<file path="config.mk">
export PLATFORM = asap7
export DESIGN_NAME = slot_burst_tx_flat
export DESIGN_NICKNAME = d
export VERILOG_FILES = /design/src/rtl/slot_burst_tx_pkg.sv /design/src/rtl/slot_burst_tx_if.sv /design/src/rtl/slot_burst_tx.sv /design/src/flat_wrapper.sv
export SDC_FILE = /design/constraint.sdc
export NUM_CORES = 1
export LEC_CHECK = 0
export BUFFER_PORTS_ARGS = -buffer_cell BUFx2_ASAP7_75t_R
export CAP_MARGIN = 30
export CORE_AREA = 1 1 17.8 24.6
export CORNER = TC
export CTS_CLUSTER_DIAMETER = 30
export DETAILED_ROUTE_END_ITERATION = 8
export DIE_AREA = 0 0 18.8 25.6
export PLACE_DENSITY = 0.73
export SYNTH_ARGS = -nofsm -noshare
export SYNTH_HDL_FRONTEND = slang
export SYNTH_SLANG_ARGS = --single-unit
export TNS_END_PERCENT = 20
</file>
<file path="constraint.sdc">
# times in ps, capacitances in fF
create_clock -name clk -period 210 [get_ports clk]
set_input_delay 21 -clock clk [delete_from_list [all_inputs] [get_ports clk]]
set_output_delay 21 -clock clk [all_outputs]
set_load 3 [all_outputs]
</file>
<file path="src/rtl/slot_burst_tx_pkg.sv">
// Shared widths, the stored slot layout and the transmitter state type
// for the slot-buffering write path.
package slot_burst_tx_pkg;

    localparam int PDATA_WIDTH    = 32;
    localparam int PCOMPLETE_DATA = 16;
    localparam int PID_WIDTH      = 4;
    localparam int PLENGTH_WIDTH  = 8;
    localparam int PADDR_WIDTH    = 32;
    localparam int PUSER_WIDTH    = 4;

    localparam int PBEAT_BYTES = PDATA_WIDTH / 8;
    localparam int MAX_BEATS   = PCOMPLETE_DATA / PBEAT_BYTES;
    localparam int BEAT_IDX_W  = (MAX_BEATS > 1) ? $clog2(MAX_BEATS) : 1;

    // One complete write transaction: address phase plus the whole payload,
    // byte 0 in the least significant bits of data/strb.
    typedef struct packed {
        logic [PID_WIDTH-1:0]        awid;
        logic [PADDR_WIDTH-1:0]      awaddr;
        logic [PLENGTH_WIDTH-1:0]    awlen;
        logic [2:0]                  awsize;
        logic [1:0]                  awburst;
        logic [PUSER_WIDTH-1:0]      awuser;
        logic [PCOMPLETE_DATA*8-1:0] data;
        logic [PCOMPLETE_DATA-1:0]   strb;
    } spec_slot;

    typedef enum logic [1:0] {
        IDLE,
        ADDR,
        DATA
    } tx_state_t;

    // Index of the final beat actually sent: bursts longer than the slot
    // payload are cut at the last stored beat.
    function automatic logic [PLENGTH_WIDTH:0] eff_len_of(input logic [PLENGTH_WIDTH-1:0] awlen);
        if (awlen > PLENGTH_WIDTH'(MAX_BEATS - 1)) begin
            return (PLENGTH_WIDTH + 1)'(MAX_BEATS - 1);
        end
        return {1'b0, awlen};
    endfunction

endpackage

</file>
<file path="src/rtl/slot_burst_tx_if.sv">
// AXI write address and write data channels, split into separate modports
// so a block can own one channel without the other.
interface axi_if;
    import slot_burst_tx_pkg::*;

    logic                     awvalid;
    logic                     awready;
    logic [PID_WIDTH-1:0]     awid;
    logic [PADDR_WIDTH-1:0]   awaddr;
    logic [PLENGTH_WIDTH-1:0] awlen;
    logic [2:0]               awsize;
    logic [1:0]               awburst;
    logic [PUSER_WIDTH-1:0]   awuser;

    logic                     wvalid;
    logic                     wready;
    logic [PDATA_WIDTH-1:0]   wdata;
    logic [PBEAT_BYTES-1:0]   wstrb;
    logic                     wlast;

    modport master_add (
        output awvalid, awid, awaddr, awlen, awsize, awburst, awuser,
        input  awready
    );

    modport master_data (
        output wvalid, wdata, wstrb, wlast,
        input  wready
    );

    modport slave_add (
        input  awvalid, awid, awaddr, awlen, awsize, awburst, awuser,
        output awready
    );

    modport slave_data (
        input  wvalid, wdata, wstrb, wlast,
        output wready
    );

endinterface

</file>
<file path="src/rtl/slot_burst_tx.sv">
// Replays one stored slot as an AXI write burst: address phase first, then
// the stored data beats, re-arming tran_ready after the last beat is taken.
module slot_burst_tx
    import slot_burst_tx_pkg::*;
(
    input  logic      clk,
    input  logic      rst_n,
    input  logic      tran_valid,
    input  spec_slot  in_slot,
    output logic      tran_ready,
    output logic      len_err,
    axi_if.master_add  m_add,
    axi_if.master_data m_data
);

    tx_state_t              state_q;
    tx_state_t              state_d;
    spec_slot               slot_q;
    logic [PLENGTH_WIDTH:0] beat_q;
    logic [PLENGTH_WIDTH:0] eff_len;
    logic [BEAT_IDX_W-1:0]  beat_idx;
    logic                   accept;
    logic                   awvalid;
    logic                   wvalid;
    logic                   wlast;

    assign eff_len  = eff_len_of(slot_q.awlen);
    // beat_q never exceeds eff_len while a beat is presented, so the low bits suffice
    assign beat_idx = beat_q[BEAT_IDX_W-1:0];
    assign accept   = tran_valid & tran_ready;

    // Next-state and handshake outputs from the current phase
    always_comb begin
        state_d    = state_q;
        tran_ready = 1'b0;
        awvalid    = 1'b0;
        wvalid     = 1'b0;
        wlast      = 1'b0;
        case (state_q)
            IDLE: begin
                tran_ready = 1'b1;
                if (tran_valid) state_d = ADDR;
            end
            ADDR: begin
                awvalid = 1'b1;
                if (m_add.awready) state_d = DATA;
            end
            DATA: begin
                wvalid = 1'b1;
                wlast  = (beat_q == eff_len);
                if (m_data.wready && wlast) state_d = IDLE;
            end
            default: state_d = IDLE;
        endcase
    end

    // Phase register
    always_ff @(posedge clk or negedge rst_n) begin
        if (!rst_n) state_q <= IDLE;
        else        state_q <= state_d;
    end

    // Slot capture, beat counter and over-length flag
    always_ff @(posedge clk or negedge rst_n) begin
        if (!rst_n) begin
            slot_q  <= '0;
            beat_q  <= '0;
            len_err <= 1'b0;
        end else begin
            len_err <= accept && (in_slot.awlen > PLENGTH_WIDTH'(MAX_BEATS - 1));
            if (accept) begin
                slot_q <= in_slot;
                beat_q <= '0;
            end else if (wvalid && m_data.wready) begin
                beat_q <= beat_q + 1'b1;
            end
        end
    end

    assign m_add.awvalid = awvalid;
    assign m_add.awid    = slot_q.awid;
    assign m_add.awaddr  = slot_q.awaddr;
    assign m_add.awlen   = slot_q.awlen;
    assign m_add.awsize  = slot_q.awsize;
    assign m_add.awburst = slot_q.awburst;
    assign m_add.awuser  = slot_q.awuser;

    assign m_data.wvalid = wvalid;
    assign m_data.wlast  = wlast;
    assign m_data.wdata  = slot_q.data[beat_idx*PDATA_WIDTH +: PDATA_WIDTH];
    assign m_data.wstrb  = slot_q.strb[beat_idx*PBEAT_BYTES +: PBEAT_BYTES];

endmodule

</file>
<file path="src/flat_wrapper.sv">
// flat-port wrapper written by rule: the top's interface ports become plain ports
module slot_burst_tx_flat import slot_burst_tx_pkg::*;
  (clk, rst_n, tran_valid, in_slot, tran_ready, len_err, m_add_awvalid, m_add_awid, m_add_awaddr, m_add_awlen, m_add_awsize, m_add_awburst, m_add_awuser, m_add_awready, m_data_wvalid, m_data_wdata, m_data_wstrb, m_data_wlast, m_data_wready);
  axi_if m_add_i ();
  axi_if m_data_i ();
  input  logic clk;
  input  logic rst_n;
  input  logic tran_valid;
  input  spec_slot in_slot;
  output logic tran_ready;
  output logic len_err;
  output wire logic [$bits(m_add_i.awvalid)-1:0] m_add_awvalid;
  output wire logic [$bits(m_add_i.awid)-1:0] m_add_awid;
  output wire logic [$bits(m_add_i.awaddr)-1:0] m_add_awaddr;
  output wire logic [$bits(m_add_i.awlen)-1:0] m_add_awlen;
  output wire logic [$bits(m_add_i.awsize)-1:0] m_add_awsize;
  output wire logic [$bits(m_add_i.awburst)-1:0] m_add_awburst;
  output wire logic [$bits(m_add_i.awuser)-1:0] m_add_awuser;
  input wire logic [$bits(m_add_i.awready)-1:0] m_add_awready;
  output wire logic [$bits(m_data_i.wvalid)-1:0] m_data_wvalid;
  output wire logic [$bits(m_data_i.wdata)-1:0] m_data_wdata;
  output wire logic [$bits(m_data_i.wstrb)-1:0] m_data_wstrb;
  output wire logic [$bits(m_data_i.wlast)-1:0] m_data_wlast;
  input wire logic [$bits(m_data_i.wready)-1:0] m_data_wready;
  assign m_add_awvalid = m_add_i.awvalid;
  assign m_add_awid = m_add_i.awid;
  assign m_add_awaddr = m_add_i.awaddr;
  assign m_add_awlen = m_add_i.awlen;
  assign m_add_awsize = m_add_i.awsize;
  assign m_add_awburst = m_add_i.awburst;
  assign m_add_awuser = m_add_i.awuser;
  assign m_add_i.awready = m_add_awready;
  assign m_data_wvalid = m_data_i.wvalid;
  assign m_data_wdata = m_data_i.wdata;
  assign m_data_wstrb = m_data_i.wstrb;
  assign m_data_wlast = m_data_i.wlast;
  assign m_data_i.wready = m_data_wready;
  slot_burst_tx u_core (.clk(clk), .rst_n(rst_n), .tran_valid(tran_valid), .in_slot(in_slot), .tran_ready(tran_ready), .len_err(len_err), .m_add(m_add_i), .m_data(m_data_i));
endmodule
</file>
* Word level (Yosys, flattened, before mapping)
Cells that the tools add are included.
** Cells by class
- Add/sub/neg operators :: 1
- $lt $le $gt $ge :: 2
- Eq/ne operators :: 6
- Shift-type cells :: 2
- Multiplexer cells :: 13
- Bitwise logic cells :: 1
- Reduce and logical (&&, ||, !) cells :: 6
** Operators by type and width (count)
- 128-bit by 8-bit variable part select with 32-bit output :: 1
- 9-bit 2-to-1 mux :: 4
- 8-bit by 2-bit > comparator with 1-bit output, second input constant :: 2
- 16-bit by 5-bit variable part select with 4-bit output :: 1
- 9-bit by 1-bit adder with 9-bit output, second input constant :: 1
- 9-bit equality test :: 1
- 2-bit 2-to-1 mux :: 3
- 2-bit one-hot mux with 3 select lines :: 1
- 1-bit 2-to-1 mux :: 5
- 2-bit != test, second input constant :: 2
- 1-bit logical AND :: 3
- 3-bit AND reduction :: 1
- 2-bit by 1-bit equality test with 1-bit output, second input constant :: 1
- 2-bit equality test, second input constant :: 1
- 2-bit logical NOT :: 1
- 2-bit by 1-bit != test with 1-bit output, second input constant :: 1
- 2-bit nonzero test :: 1
- 1-bit bitwise AND :: 1
** Word-level totals
- Register bits after elaboration :: 209
- Bits of input ports :: 202
- Output and inout bits :: 94
- Word-level logic and storage cells :: 42

* Logic depth before layout (Yosys ltp)
Gate-level depths: netlist (run 1).
- Depth after elaboration :: 7
- Mapped depth :: 6
- Gate-level depth less buffers :: 4

* Worst setup path after synthesis (run 1)
OpenSTA, ideal clock, no wires.
- Path kind :: register -> register
- Start point :: reg u_core.beat_q[1]
- End point :: reg u_core.beat_q[6]
- Setup time :: 26.0 ps
- Arrival :: 211.0 ps
- Required time :: 184.0 ps
- Setup slack :: -26.9 ps
- Stages on the path, launching flop included :: 5
- Path buffers :: 0
- Clock period less this slack :: 236.9 ps
- Path through :: DFFASRHQNx1 > OR3x1 > OR4x1 > OA21x2 > NOR3x1
** On the way
- Cells in the longest elaborated chain, start to end :: 3
** RTL lines
- from (decl) :: RTL line slot_burst_tx.sv:19 : logic [PLENGTH_WIDTH:0] beat_q;
- from (signal assigned) :: RTL line slot_burst_tx.sv:75 : beat_q <= beat_q + 1'b1;
- 9-bit by 1-bit adder with 9-bit output :: RTL line slot_burst_tx.sv:75
- 9-bit 2-to-1 mux :: RTL line slot_burst_tx.sv:74 : end else if (wvalid && m_data.wready) begin
- 9-bit 2-to-1 mux :: RTL line slot_burst_tx.sv:71 : if (accept) begin
No other way between the ends. The select of a mux whose other input is x is not followed.
A chain may end at the register's enable or synchronous reset.

* Worst setup path in the final report (run 1)
- Start point :: reg u_core.beat_q[1]
- End point :: out m_data_wdata[20]
** On the way
- Cells in the longest elaborated chain, start to end :: 1
** RTL lines
- 128-bit by 8-bit variable part select with 32-bit output :: RTL line slot_burst_tx.sv:90 : assign m_data.wdata = slot_q.data[beat_idx*PDATA_WIDTH +: PDATA_WIDTH];
- to (decl) :: RTL line flat_wrapper.sv:21 : output wire logic [$bits(m_data_i.wdata)-1:0] m_data_wdata;
No other way between the ends.

==> results of run 1 <==
==> cell families after synthesis <==
group | after synthesis | synth area share [%]
other | 1 | 0.0283
AND/OR/NAND/NOR | 308 | 17.9
AO/OA/AOI/OAI | 325 | 19.6
buffers and inverters | 258 | 10.8
XOR/XNOR | 3 | 0.312
flip-flops | 209 | 51.3
==> final cells by class <==
type / instances / area [um2] / area share [%]
repair buffers: 870 / 72.7 / 30.8
flip-flops and latches: 209 / 79.2 / 33.6
tie cells: 209 / 9.14 / 3.88
clock inverters: 1 / 0.0875 / 0.0371
inverters: 135 / 6.09 / 2.58
clock buffers: 19 / 4.64 / 1.97
well taps: 174 / 5.07 / 2.15
multi-input cells: 636 / 58.8 / 24.9
==> power groups by stage <==
stage	logic, mW	clock network, mW	registers [mW]
after detailed placement	3.27	0	2.27
after global routing	4.07	0.896	2.27
after floorplan	2.63	0	2.24
after global placement	3.24	0	2.26
after CTS	3.58	0.871	2.24
final	3.92	0.860	2.25
==> worst reg2reg max path, stage by stage (launching register included) <==
cell and delay [ps]:
DFFASRHQNx1 62, BUFx3 27, BUFx6f 20, BUFx6f 18, NAND3x2 25, OA31x2 42, NOR3x1 19, BUFx3 24
NOR3x1 10
==> per-layer routing <==
layer,routed length [um],GRT usage [%],vias to the layer above
M7,0,0,-
M6,0,0,0
M5,218,3.31,0
M4,482,2.45,216
M3,2500,22.9,1065
M2,1370,20.4,7494
M1,-,-,5194
==> state kept, by name, indices dropped and copies added, names as in the netlist <==
| name | count |
|---|---|
| u_core.state_q | 2 |
| u_core.m_add.awuser | 4 |
| u_core.m_add.awaddr | 32 |
| u_core.len_err | 1 |
| u_core.beat_q | 9 |
| u_core.slot_q | 144 |
| u_core.m_add.awlen | 8 |
| u_core.m_add.awid | 4 |
| u_core.m_add.awburst | 2 |
| u_core.m_add.awsize | 3 |
==> how the worst max path moves through the flow <==
stage | from | endpoint | slack (ps) | cells after the start
2_1_floorplan | u_core.beat_q[1]$_DFFE_PN0P_ | u_core.beat_q[6]$_DFFE_PN0P_ | -25 | 4
3_3_place_gp | u_core.beat_q[1]$_DFFE_PN0P_ | m_data_wdata[19] | -36 | 6
3_5_place_dp | u_core.beat_q[1]$_DFFE_PN0P_ | u_core.beat_q[4]$_DFFE_PN0P_ | -41 | 6
4_1_cts | u_core.beat_q[1]$_DFFE_PN0P_ | m_data_wdata[18] | -127 | 6
5_1_grt | u_core.beat_q[1]$_DFFE_PN0P_ | m_data_wdata[21] | -132 | 7
6_report | u_core.beat_q[1]$_DFFE_PN0P_ | m_data_wdata[20] | -121 | 7
==> timing repair <==
item | CTS | global route
pin swaps | 97 | 16
setup buffers | 10 | 7
setup endpoints to repair | 229 | 259
resized for setup | 70 | 67
cloned | 3 | 15
endpoints found under the hold margin | 234 | 96
hold buffers | 353 | 120
==> per-stage QoR <==
stage / setup TNS (ps) / util, % / worst slack [ps]
6_report: -11810 / 60.0 / -121
5_1_grt: -13550 / 60.0 / -132
3_5_place_dp: -2989 / 47.8 / -40.6
3_3_place_gp: -2426 / 47.8 / -36.3
2_1_floorplan: -1025 / - / -25.3
4_1_cts: -11611 / 56.5 / -127
==> placed cells by master (no fill, tap or decap), types with 12 or more instances in the layout <==
master / netlist / routed
DFFASRHQNx1: 209 / 209
INVx1: 135 / 127
BUFx2: 93 / 726
NAND2x1: 36 / 35
NOR2x1: 111 / 109
BUFx12f: 1 / 19
AO21x1: 270 / 269
BUFx4f: 3 / 12
AND2x2: 130 / 127
BUFx3: 6 / 69
BUFx6f: 20 / 39
OA211x2: 38 / 38
TIEHIx1: 1 / 209
==> results.py, run 1 <==
metrics = {
    "clock_tree": {
        "htree_levels": 1,
        "clockRootBuffer": "BUFx8",
        "cts.clk_slew.worst_paths_ps": 19,
        "cts_sinks": 209,
        "cts_made_buffers": 12,
        "cts_max_path_buffers": 3,
        "clock_latency_ps": 80,
        "cts_tree": "built",
    },
    "power_and_ir_drop": {
        "power_switching_mw": 2.58,
        "p_leak_nw": 186,
        "p_sw_share_pct": 36.7,
        "pwr-share-seq_pct": 32.0,
        "design_power_total_mw": 7.03,
        "combPwrFrac_pct": 55.8,
        "pwr-share-clk_pct": 12.2,
        "power_density_mw_per_mm2": 29800,
        "p_int_mw": 4.45,
        "max-vdd-ir-drop_mv": 10.0,
    },
    "sta": {
        "rsz0062_at_grt": "yes",
        "hold_viol_final": 0,
        "timing.hold.ws_ps": 1.73,
        "slew_headroom_pct": 42.4,
        "finalCritPeriodShare_pct": 157,
        "worst_pin_slew_ps": 184,
        "clock_skew_ps": 6.88,
        "period_needed_ps": 331,
        "setup_viol": 253,
        "max_freq_mhz": 3020,
        "finalMaxSlewViolations": 0,
        "worst_slack_ps": -121,
    },
    "routing": {
        "drt_iter0_markers": 317,
        "viasPerCell": 6.20,
        "postRouteAntennaNets": 0,
        "routed_wl_um": 4570,
        "vias": 14000,
        "drcViolationCount": 0,
        "drtPass1Iterations": 4,
        "avgRoutedWirePerCell_um": 2.03,
    },
    "setup_path": {
        "path_class": "reg -> out",
        "arrival_ps": 310,
        "worstReg2RegStart": "u_core.state_q[1]$_DFFE_PN0P_",
        "crit_family": "buffers and inverters",
        "path_max_fanout": 7,
        "r2r_slack_ps": -55,
        "reg2reg_to": "u_core.beat_q[6]$_DFFE_PN0P_",
        "max_stage_delay_ps": 59,
        "path_buf_inv": 4,
        "end_kind": "output pin",
        "cp_data_required_time_ps": 189,
        "cp-start-kind": "flip-flop",
        "cpMostUsedCell": "BUFx12f",
        "rr_worst_depth": 8,
        "cp_cell_sequence": "BUFx6f -> BUFx12f -> BUFx12f -> NAND2x1 -> OA211x2 -> AO21x1 -> BUFx3",
        "cp_slowest_cell": "DFFASRHQNx1",
    },
    "floorplan": {
        "fp.dieArea_um2": 481,
        "io_pins": 296,
        "core_um2": 393,
        "fp.dieH_um": 25.6,
        "dieWidth_um": 18.8,
        "start_util_pct": 39.3,
        "std_cell_rows": 87,
    },
    "logic_synthesis": {
        "ys_warn_count": 1,
        "ys_seq_area_share_pct": 51.3,
        "synth_top_cells_by_count": "AO21x1 (270), DFFASRHQNx1 (209), INVx1 (135)",
        "ys_types": 33,
        "synth_cells": 1104,
        "syn_area_per_cell_um2": 0.140,
        "synth_seq_cells": 209,
        "yosysMostFrequentCell": "AO21x1",
        "netlist.top_cell.by_area": "DFFASRHQNx1",
        "synth_area_leaders": "DFFASRHQNx1 (51%), AO21x1 (15%), AND2x2 (7.4%)",
        "async_reset_ff_share_pct": 100,
        "synth_flop_cell": "DFFASRHQNx1",
        "synth_top_area_share_pct": 51.3,
        "syn_area_um2": 154,
    },
    "global_route": {
        "grt_overflow": 0,
        "grtUsageTotal_pct": 10.1,
        "grt_pass1_wl_um": 6250,
        "first_global_vias": 12800,
        "grt_max_degree": 54,
    },
    "final_layout": {
        "num-fill-cells": 1653,
        "finalNetCount": 2275,
        "area_delta_synth_final_pct": 52.7,
        "drive_gt1_share_pct": 52.5,
        "fin_area_um2": 236,
        "fin_cells": 2253,
        "antennaDiodeCount": 0,
    },
    "outcome": {
        "failed_checks": "setup timing",
        "status": "finished with violations",
    },
    "job": {
        "max_cap_viol_count": 0,
    },
    "placement": {
        "dp_cells": 1726,
        "placed_area_um2": 188,
        "hpwl_um": 2730,
        "gp_congestion": 0.571,
        "numPortBuffers": 295,
    },
    "hold_path": {
        "hp-class": "in -> async",
    },
}
No activity file was read; power rests on OpenSTA's default activity.
==> inputs of run 2 (changes only) <==
Settings changed: CORE_AREA 1 1 17.8 24.6 to 1 1 17.2 23.8, DIE_AREA 0 0 18.8 25.6 to 0 0 18.2 24.8, PLACE_DENSITY 0.73 to 0.77.
==> run 2 against run 1 <==
The flow still finishes with violations (setup timing). Sequential share of layout area down 0.78 points. Cell count increased by 0.44%. Hold slack got worse by 0.46 ps. Clock power shrank 3.1%. Maximum frequency shrank 1.4%. Count of clock-buffer cells in the layout fell by 2. Sequential cell count stayed put. Wire length is 5.8% higher. Critical path depth unchanged. Sequential power is essentially flat. Clock skew barely moved. Total power is 3.4% higher. Critical path type unchanged. Critical endpoint is now m_data_wlast.
==> results.py, run 2 (same netlist as run 1, synthesis figures left out) <==
metrics = {
    "power_and_ir_drop": {
        "max-vdd-ir-drop_mv": 15.2,
        "power_density_mw_per_mm2": 30100,
        "p_leak_nw": 198,
    },
    "routing": {
        "vias": 14400,
        "viasPerCell": 6.35,
        "postRouteAntennaNets": 0,
        "drt_iter0_markers": 321,
        "avgRoutedWirePerCell_um": 2.14,
        "routed_wl_um": 4840,
        "drtPass1Iterations": 4,
        "drcViolationCount": 0,
    },
    "final_layout": {
        "fin_cells": 2263,
        "seqCellArea_um2": 79.2,
        "antennaDiodeCount": 0,
        "finalNetCount": 2292,
        "drive_gt1_share_pct": 53.7,
        "multiInputGateArea_um2": 60.7,
        "area_delta_synth_final_pct": 56.3,
        "largest_reg_flops": 144,
        "top_register": "u_core.slot_q",
        "final_common_cell": "BUFx2",
        "fin_area_um2": 241,
        "final_cell_mix": "BUFx2 (715), AO21x1 (269), DFFASRHQNx1 (209), TIEHIx1 (209), INVx1 (126)",
        "num-fill-cells": 1370,
    },
    "sta": {
        "slew_headroom_pct": 57.2,
        "max_freq_mhz": 2980,
        "finalCritPeriodShare_pct": 160,
        "rsz0062_at_grt": "yes",
        "clock_skew_ps": 6.88,
        "hold_viol_final": 0,
        "finalMaxSlewViolations": 0,
        "period_needed_ps": 335,
        "worst_slack_ps": -125,
        "setup_viol": 255,
        "worst_pin_slew_ps": 137,
    },
    "floorplan": {
        "io_pins": 296,
        "std_cell_rows": 84,
        "fp.dieH_um": 24.8,
        "start_util_pct": 42.2,
        "fp.dieArea_um2": 451,
        "dieWidth_um": 18.2,
        "core_um2": 366,
    },
    "clock_tree": {
        "clock_latency_ps": 80,
        "htree_levels": 1,
        "cts_max_path_buffers": 3,
        "cts.clk_slew.worst_paths_ps": 21,
        "cts_sinks": 209,
        "cts_made_buffers": 12,
        "clockRootBuffer": "BUFx8",
        "cts_tree": "built",
    },
    "setup_path": {
        "path_max_fanout": 5,
        "cp_cell_sequence": "BUFx3 -> BUFx6f -> XNOR2x2 -> AND3x1 -> OA21x2 -> OA21x2 -> BUFx6f",
        "r2r_slack_ps": -47,
        "crit_family": "buffers and inverters",
        "path_class": "reg -> out",
        "reg2reg_to": "u_core.slot_q[129]$_DFFE_PN0P_",
        "worstReg2RegStart": "u_core.state_q[1]$_DFFE_PN0P_",
        "arrival_ps": 314,
        "path_buf_inv": 3,
        "rr_worst_depth": 7,
        "max_stage_delay_ps": 61,
        "end_kind": "output pin",
        "cp_slowest_cell": "DFFASRHQNx1",
        "cp-start-kind": "flip-flop",
        "cp_data_required_time_ps": 189,
    },
    "global_route": {
        "grt_max_degree": 46,
        "first_global_vias": 13200,
        "grt_pass1_wl_um": 6760,
        "grtUsageTotal_pct": 11.6,
        "grt_overflow": 0,
    },
    "outcome": {
        "failed_checks": "setup timing",
        "status": "finished with violations",
    },
    "job": {
        "max_cap_viol_count": 0,
    },
    "hold_path": {
        "hp-class": "in -> async",
    },
    "placement": {
        "gp_congestion": 0.567,
        "dp_cells": 1720,
        "numPortBuffers": 295,
        "placed_area_um2": 187,
        "hpwl_um": 2690,
    },
}
[run 2: cell count changes in the layout (fill, tap and decap cells not counted), sizes merged]
| cell | change |
|---|---|
| INV | +1 |
| BUF | +15 |
[run 2: cell type report]
cell class | instances | area share [%]
clock buffer | 17 | 1.81
clock inverter | 2 | 0.0664
inverter | 135 | 2.55
multi-input combinational | 636 | 25.1
sequential | 209 | 32.8
tap | 168 | 2.03
tie | 209 | 3.79
timing repair buffer | 887 | 31.8
[run 2: worst max-delay path by stage]
stage	from	endpoint	slack, ps	depth (start not counted)
6_report	u_core.beat_q[1]$_DFFE_PN0P_	m_data_wlast	-125	7
5_1_grt	u_core.beat_q[1]$_DFFE_PN0P_	m_data_wlast	-136	7
4_1_cts	u_core.beat_q[1]$_DFFE_PN0P_	m_data_wlast	-122	7
3_5_place_dp	u_core.beat_q[1]$_DFFE_PN0P_	m_data_wdata[17]	-43	6
3_3_place_gp	u_core.beat_q[0]$_DFFE_PN0P_	m_data_wdata[5]	-39	5
2_1_floorplan	u_core.beat_q[1]$_DFFE_PN0P_	u_core.beat_q[6]$_DFFE_PN0P_	-25	4
[run 2: what timing repair did]
| action | in CTS | in global routing |
|---|---|---|
| pin swaps | 47 | 37 |
| resized for setup | 175 | 69 |
| setup buffers | 19 | 9 |
| endpoints found under the setup margin | 245 | 264 |
| hold buffers | 356 | 117 |
| cloned | 19 | 5 |
| hold endpoints to repair | 259 | 95 |
[run 2: per-layer routing]
layer / routed length, um / GRT usage (%) / up-vias
M7: 0 / 0 / -
M6: 0 / 0 / 0
M5: 264 / 3.88 / 0
M4: 603 / 2.28 / 245
M3: 2630 / 26.6 / 1328
M2: 1340 / 23.5 / 7578
M1: - / - / 5227
[run 2: stage by stage]
step                      hold slack (ps)  util, %  total power, mW  worst slack [ps]  TNS (ps)
after detailed placement             36.1     51.0             5.51             -43.4     -4316
final                                1.26     65.9             7.27              -125    -11811
after global placement               35.9     51.0             5.48             -38.9     -3855
after CTS                           -23.0     62.5             6.97              -122     -9734
after global routing               -0.332     65.9             7.48              -136    -13600
after floorplan                    -0.163        -             4.87             -25.3     -1025
[run 2: worst register-to-register path: cells and delay by family, from the launching register on]
kind            cells  stage delay, ps
buf+inv             4              86
simple gates        2              69
compound gates      1              16
flops               1              64
[run 2: where the power goes]
| group | internal [mW] | switching [mW] |
|---|---|---|
| Combinational | 2.21 | 1.95 |
| Sequential | 1.94 | 0.337 |
| Clock | 0.437 | 0.396 |
| Total | 4.59 | 2.69 |
==> inputs of run 3 (changes only) <==
Settings changed: CORE_AREA 1 1 17.2 23.8 to 2 2 18.2 24.8, DIE_AREA 0 0 18.2 24.8 to 0 0 20.2 26.8, PLACE_DENSITY 0.77 to 0.75.
Clock period 210 ps to 340 ps, I/O delays scaled along.
==> run 3 against run 2 <==
The flow still finishes with violations (setup timing). Count of clock-buffer cells in the layout unchanged. First-iteration DRC count decreased by 0.93%. Non-clock buffer count decreased by 271. Global-route usage decreased by 2.9 points. Critical path depth unchanged. Total power decreased by 45%. Die area increased by 20%. Via count decreased by 13%. Register-to-register slack improved by 93 ps. Clock power decreased by 35%. Combinational power decreased by 50%. Largest cell class unchanged.
==> results.py, run 3 (same netlist as run 1, synthesis figures left out) <==
metrics = {
    "routing": {
        "dr_wl_m4_um": 480,
        "routed_wl_um": 4170,
        "vias": 12500,
        "route.m3.wl_um": 2080,
        "wl_m2_um": 1370,
        "drt_iter0_markers": 318,
        "postRouteAntennaNets": 0,
        "viasPerCell": 6.29,
        "drcViolationCount": 0,
        "avgRoutedWirePerCell_um": 2.09,
        "drtPass1Iterations": 4,
    },
    "job": {
        "max_cap_viol_count": 0,
    },
    "hold_path": {
        "min_to": "u_core.slot_q[1]$_DFFE_PN0P_",
        "hold_path_depth": 4,
        "min_from": "in_slot[1]",
        "hp-class": "in -> reg",
    },
    "final_layout": {
        "final_cell_mix": "BUFx2 (554), AO21x1 (270), DFFASRHQNx1 (209), TIEHIx1 (209), INVx1 (135)",
        "top_register": "u_core.slot_q",
        "final_common_cell": "BUFx2",
        "num-fill-cells": 1621,
        "antennaDiodeCount": 0,
        "drive_gt1_share_pct": 45.1,
        "utilization_pct": 58.2,
        "fin_area_um2": 211,
        "largest_reg_flops": 144,
        "finalNetCount": 2022,
        "area_delta_synth_final_pct": 36.4,
    },
    "outcome": {
        "failed_checks": "setup timing",
        "status": "finished with violations",
    },
    "clock_tree": {
        "cts_made_buffers": 13,
        "cts_tree": "built",
        "cts_max_path_buffers": 3,
        "htree_levels": 1,
        "clock_latency_ps": 81,
        "cts_sinks": 209,
        "clockRootBuffer": "BUFx8",
        "cts.clk_slew.worst_paths_ps": 26,
    },
    "setup_path": {
        "path_buf_inv": 3,
        "r2r_slack_ps": 45,
        "max_stage_delay_ps": 76,
        "reg2reg_to": "u_core.beat_q[7]$_DFFE_PN0P_",
        "cp_cell_sequence": "BUFx6f -> BUFx12f -> XNOR2x2 -> AND3x1 -> OA21x2 -> OA21x2 -> BUFx6f",
        "end_kind": "output pin",
        "arrival_ps": 319,
        "path_max_fanout": 4,
        "path_class": "reg -> out",
        "rr_worst_depth": 6,
        "cp_data_required_time_ps": 306,
        "worstReg2RegStart": "u_core.beat_q[1]$_DFFE_PN0P_",
        "cp-start-kind": "flip-flop",
        "crit_family": "flip-flops",
        "cp_slowest_cell": "DFFASRHQNx1",
    },
    "global_route": {
        "grt_pass1_wl_um": 6250,
        "grt_max_degree": 59,
        "first_global_vias": 11900,
        "grtUsageTotal_pct": 8.72,
        "grt_overflow": 0,
    },
    "sta": {
        "period_needed_ps": 353,
        "worst_slack_ps": -13.5,
        "max_freq_mhz": 2830,
        "finalMaxSlewViolations": 0,
        "slew_headroom_pct": 28.9,
        "setup_viol": 35,
        "hold_viol_final": 0,
        "worst_pin_slew_ps": 227,
        "finalCritPeriodShare_pct": 104,
        "fin_setup_tns_ps": -290,
        "clock_skew_ps": 8.09,
        "timing.hold.ws_ps": 1.84,
        "rsz0062_at_grt": "yes",
    },
    "power_and_ir_drop": {
        "design_power_total_mw": 4.03,
        "max-vdd-ir-drop_mv": 10.3,
        "p_sw_share_pct": 37.5,
        "power_switching_mw": 1.51,
        "power_density_mw_per_mm2": 19100,
        "p_int_mw": 2.52,
        "p_leak_nw": 151,
        "combPwrFrac_pct": 52.1,
        "pwr-share-seq_pct": 34.4,
        "pwr-share-clk_pct": 13.5,
    },
    "floorplan": {
        "fp.dieArea_um2": 541,
        "dieWidth_um": 20.2,
        "fp.dieH_um": 26.8,
        "std_cell_rows": 83,
        "start_util_pct": 42.7,
        "core_um2": 362,
        "io_pins": 296,
    },
    "placement": {
        "hpwl_um": 2820,
        "placed_area_um2": 182,
        "numPortBuffers": 295,
        "gp_congestion": 0.572,
    },
}
-- run 3: changes by cell type in the layout (fill, tap and decap cells not counted), moves of 5 or more --
cell	delta
NAND2x1	+10
INVx1	+9
BUFx3	-49
NOR2x1	+10
NAND2x2	-10
INVx2	-5
AND2x4	-16
BUFx12f	-32
AND2x2	+16
BUFx2	-161
NOR2x2	-10
BUFx6f	-26
-- run 3: tightest hold or removal path, stage by stage --
cell and delay, ps:
BUFx2 15, BUFx2 17, AND2x2 18, AO21x1 18
-- run 3: worst max path at each step --
stage	start	endpoint	slack (ps)	cells past startpoint
after floorplan	u_core.beat_q[1]$_DFFE_PN0P_	m_data_wdata[18]	94	4
after global placement	u_core.beat_q[0]$_DFFE_PN0P_	m_data_wlast	65	6
after detailed placement	u_core.beat_q[0]$_DFFE_PN0P_	m_data_wlast	62	6
after CTS	u_core.beat_q[1]$_DFFE_PN0P_	m_data_wstrb[1]	-4	6
after global routing	u_core.beat_q[1]$_DFFE_PN0P_	m_data_wdata[28]	-24	7
final	u_core.beat_q[1]$_DFFE_PN0P_	m_data_wlast	-13	7
-- run 3: cell type report --
class,instances,area (um2),area share [%]
multi-input combinational,636,58.4,27.7
inverter,135,5.90,2.80
clock buffer,17,4.52,2.15
timing repair buffer,616,48.1,22.8
sequential,209,79.2,37.6
tie,209,9.14,4.34
tap,166,4.84,2.30
clock inverter,2,0.510,0.242
-- run 3: power groups by stage --
stage | clock network (mW) | registers, mW | logic, mW
6_report | 0.544 | 1.39 | 2.10
5_1_grt | 0.571 | 1.40 | 2.20
3_3_place_gp | 0 | 1.40 | 1.90
2_1_floorplan | 0 | 1.38 | 1.62
4_1_cts | 0.553 | 1.39 | 2.01
3_5_place_dp | 0 | 1.41 | 1.91
-- run 3: per-stage QoR --
| step | setup WS [ps] | cells |
|---|---|---|
| 2_1_floorplan | 94.1 | 1312 |
| 3_3_place_gp | 65.5 | 1680 |
| 3_5_place_dp | 61.6 | 1680 |
| 4_1_cts | -3.66 | 1977 |
| 5_1_grt | -24.0 | 1990 |
| 6_report | -13.5 | 1990 |
-- run 3: per-layer routing --
layer	track usage (%)	vias up	part of all wire [%]
M5	3.39	2	5.7
M7	0	-	0
M4	2.85	186	12
M3	18.5	903	50
M2	17.8	6746	33
M1	-	4686	-
M6	0	0	0
-- run 3: repair_timing --
| action | in CTS | in global routing |
|---|---|---|
| hold buffers | 275 | 0 |
| resized for setup | 15 | 37 |
| gates cloned | 0 | 11 |
| setup buffers | 3 | 2 |
| endpoints found under the setup margin | 37 | 37 |
| pin swaps | 0 | 11 |
| endpoints found under the hold margin | 250 | 0 |
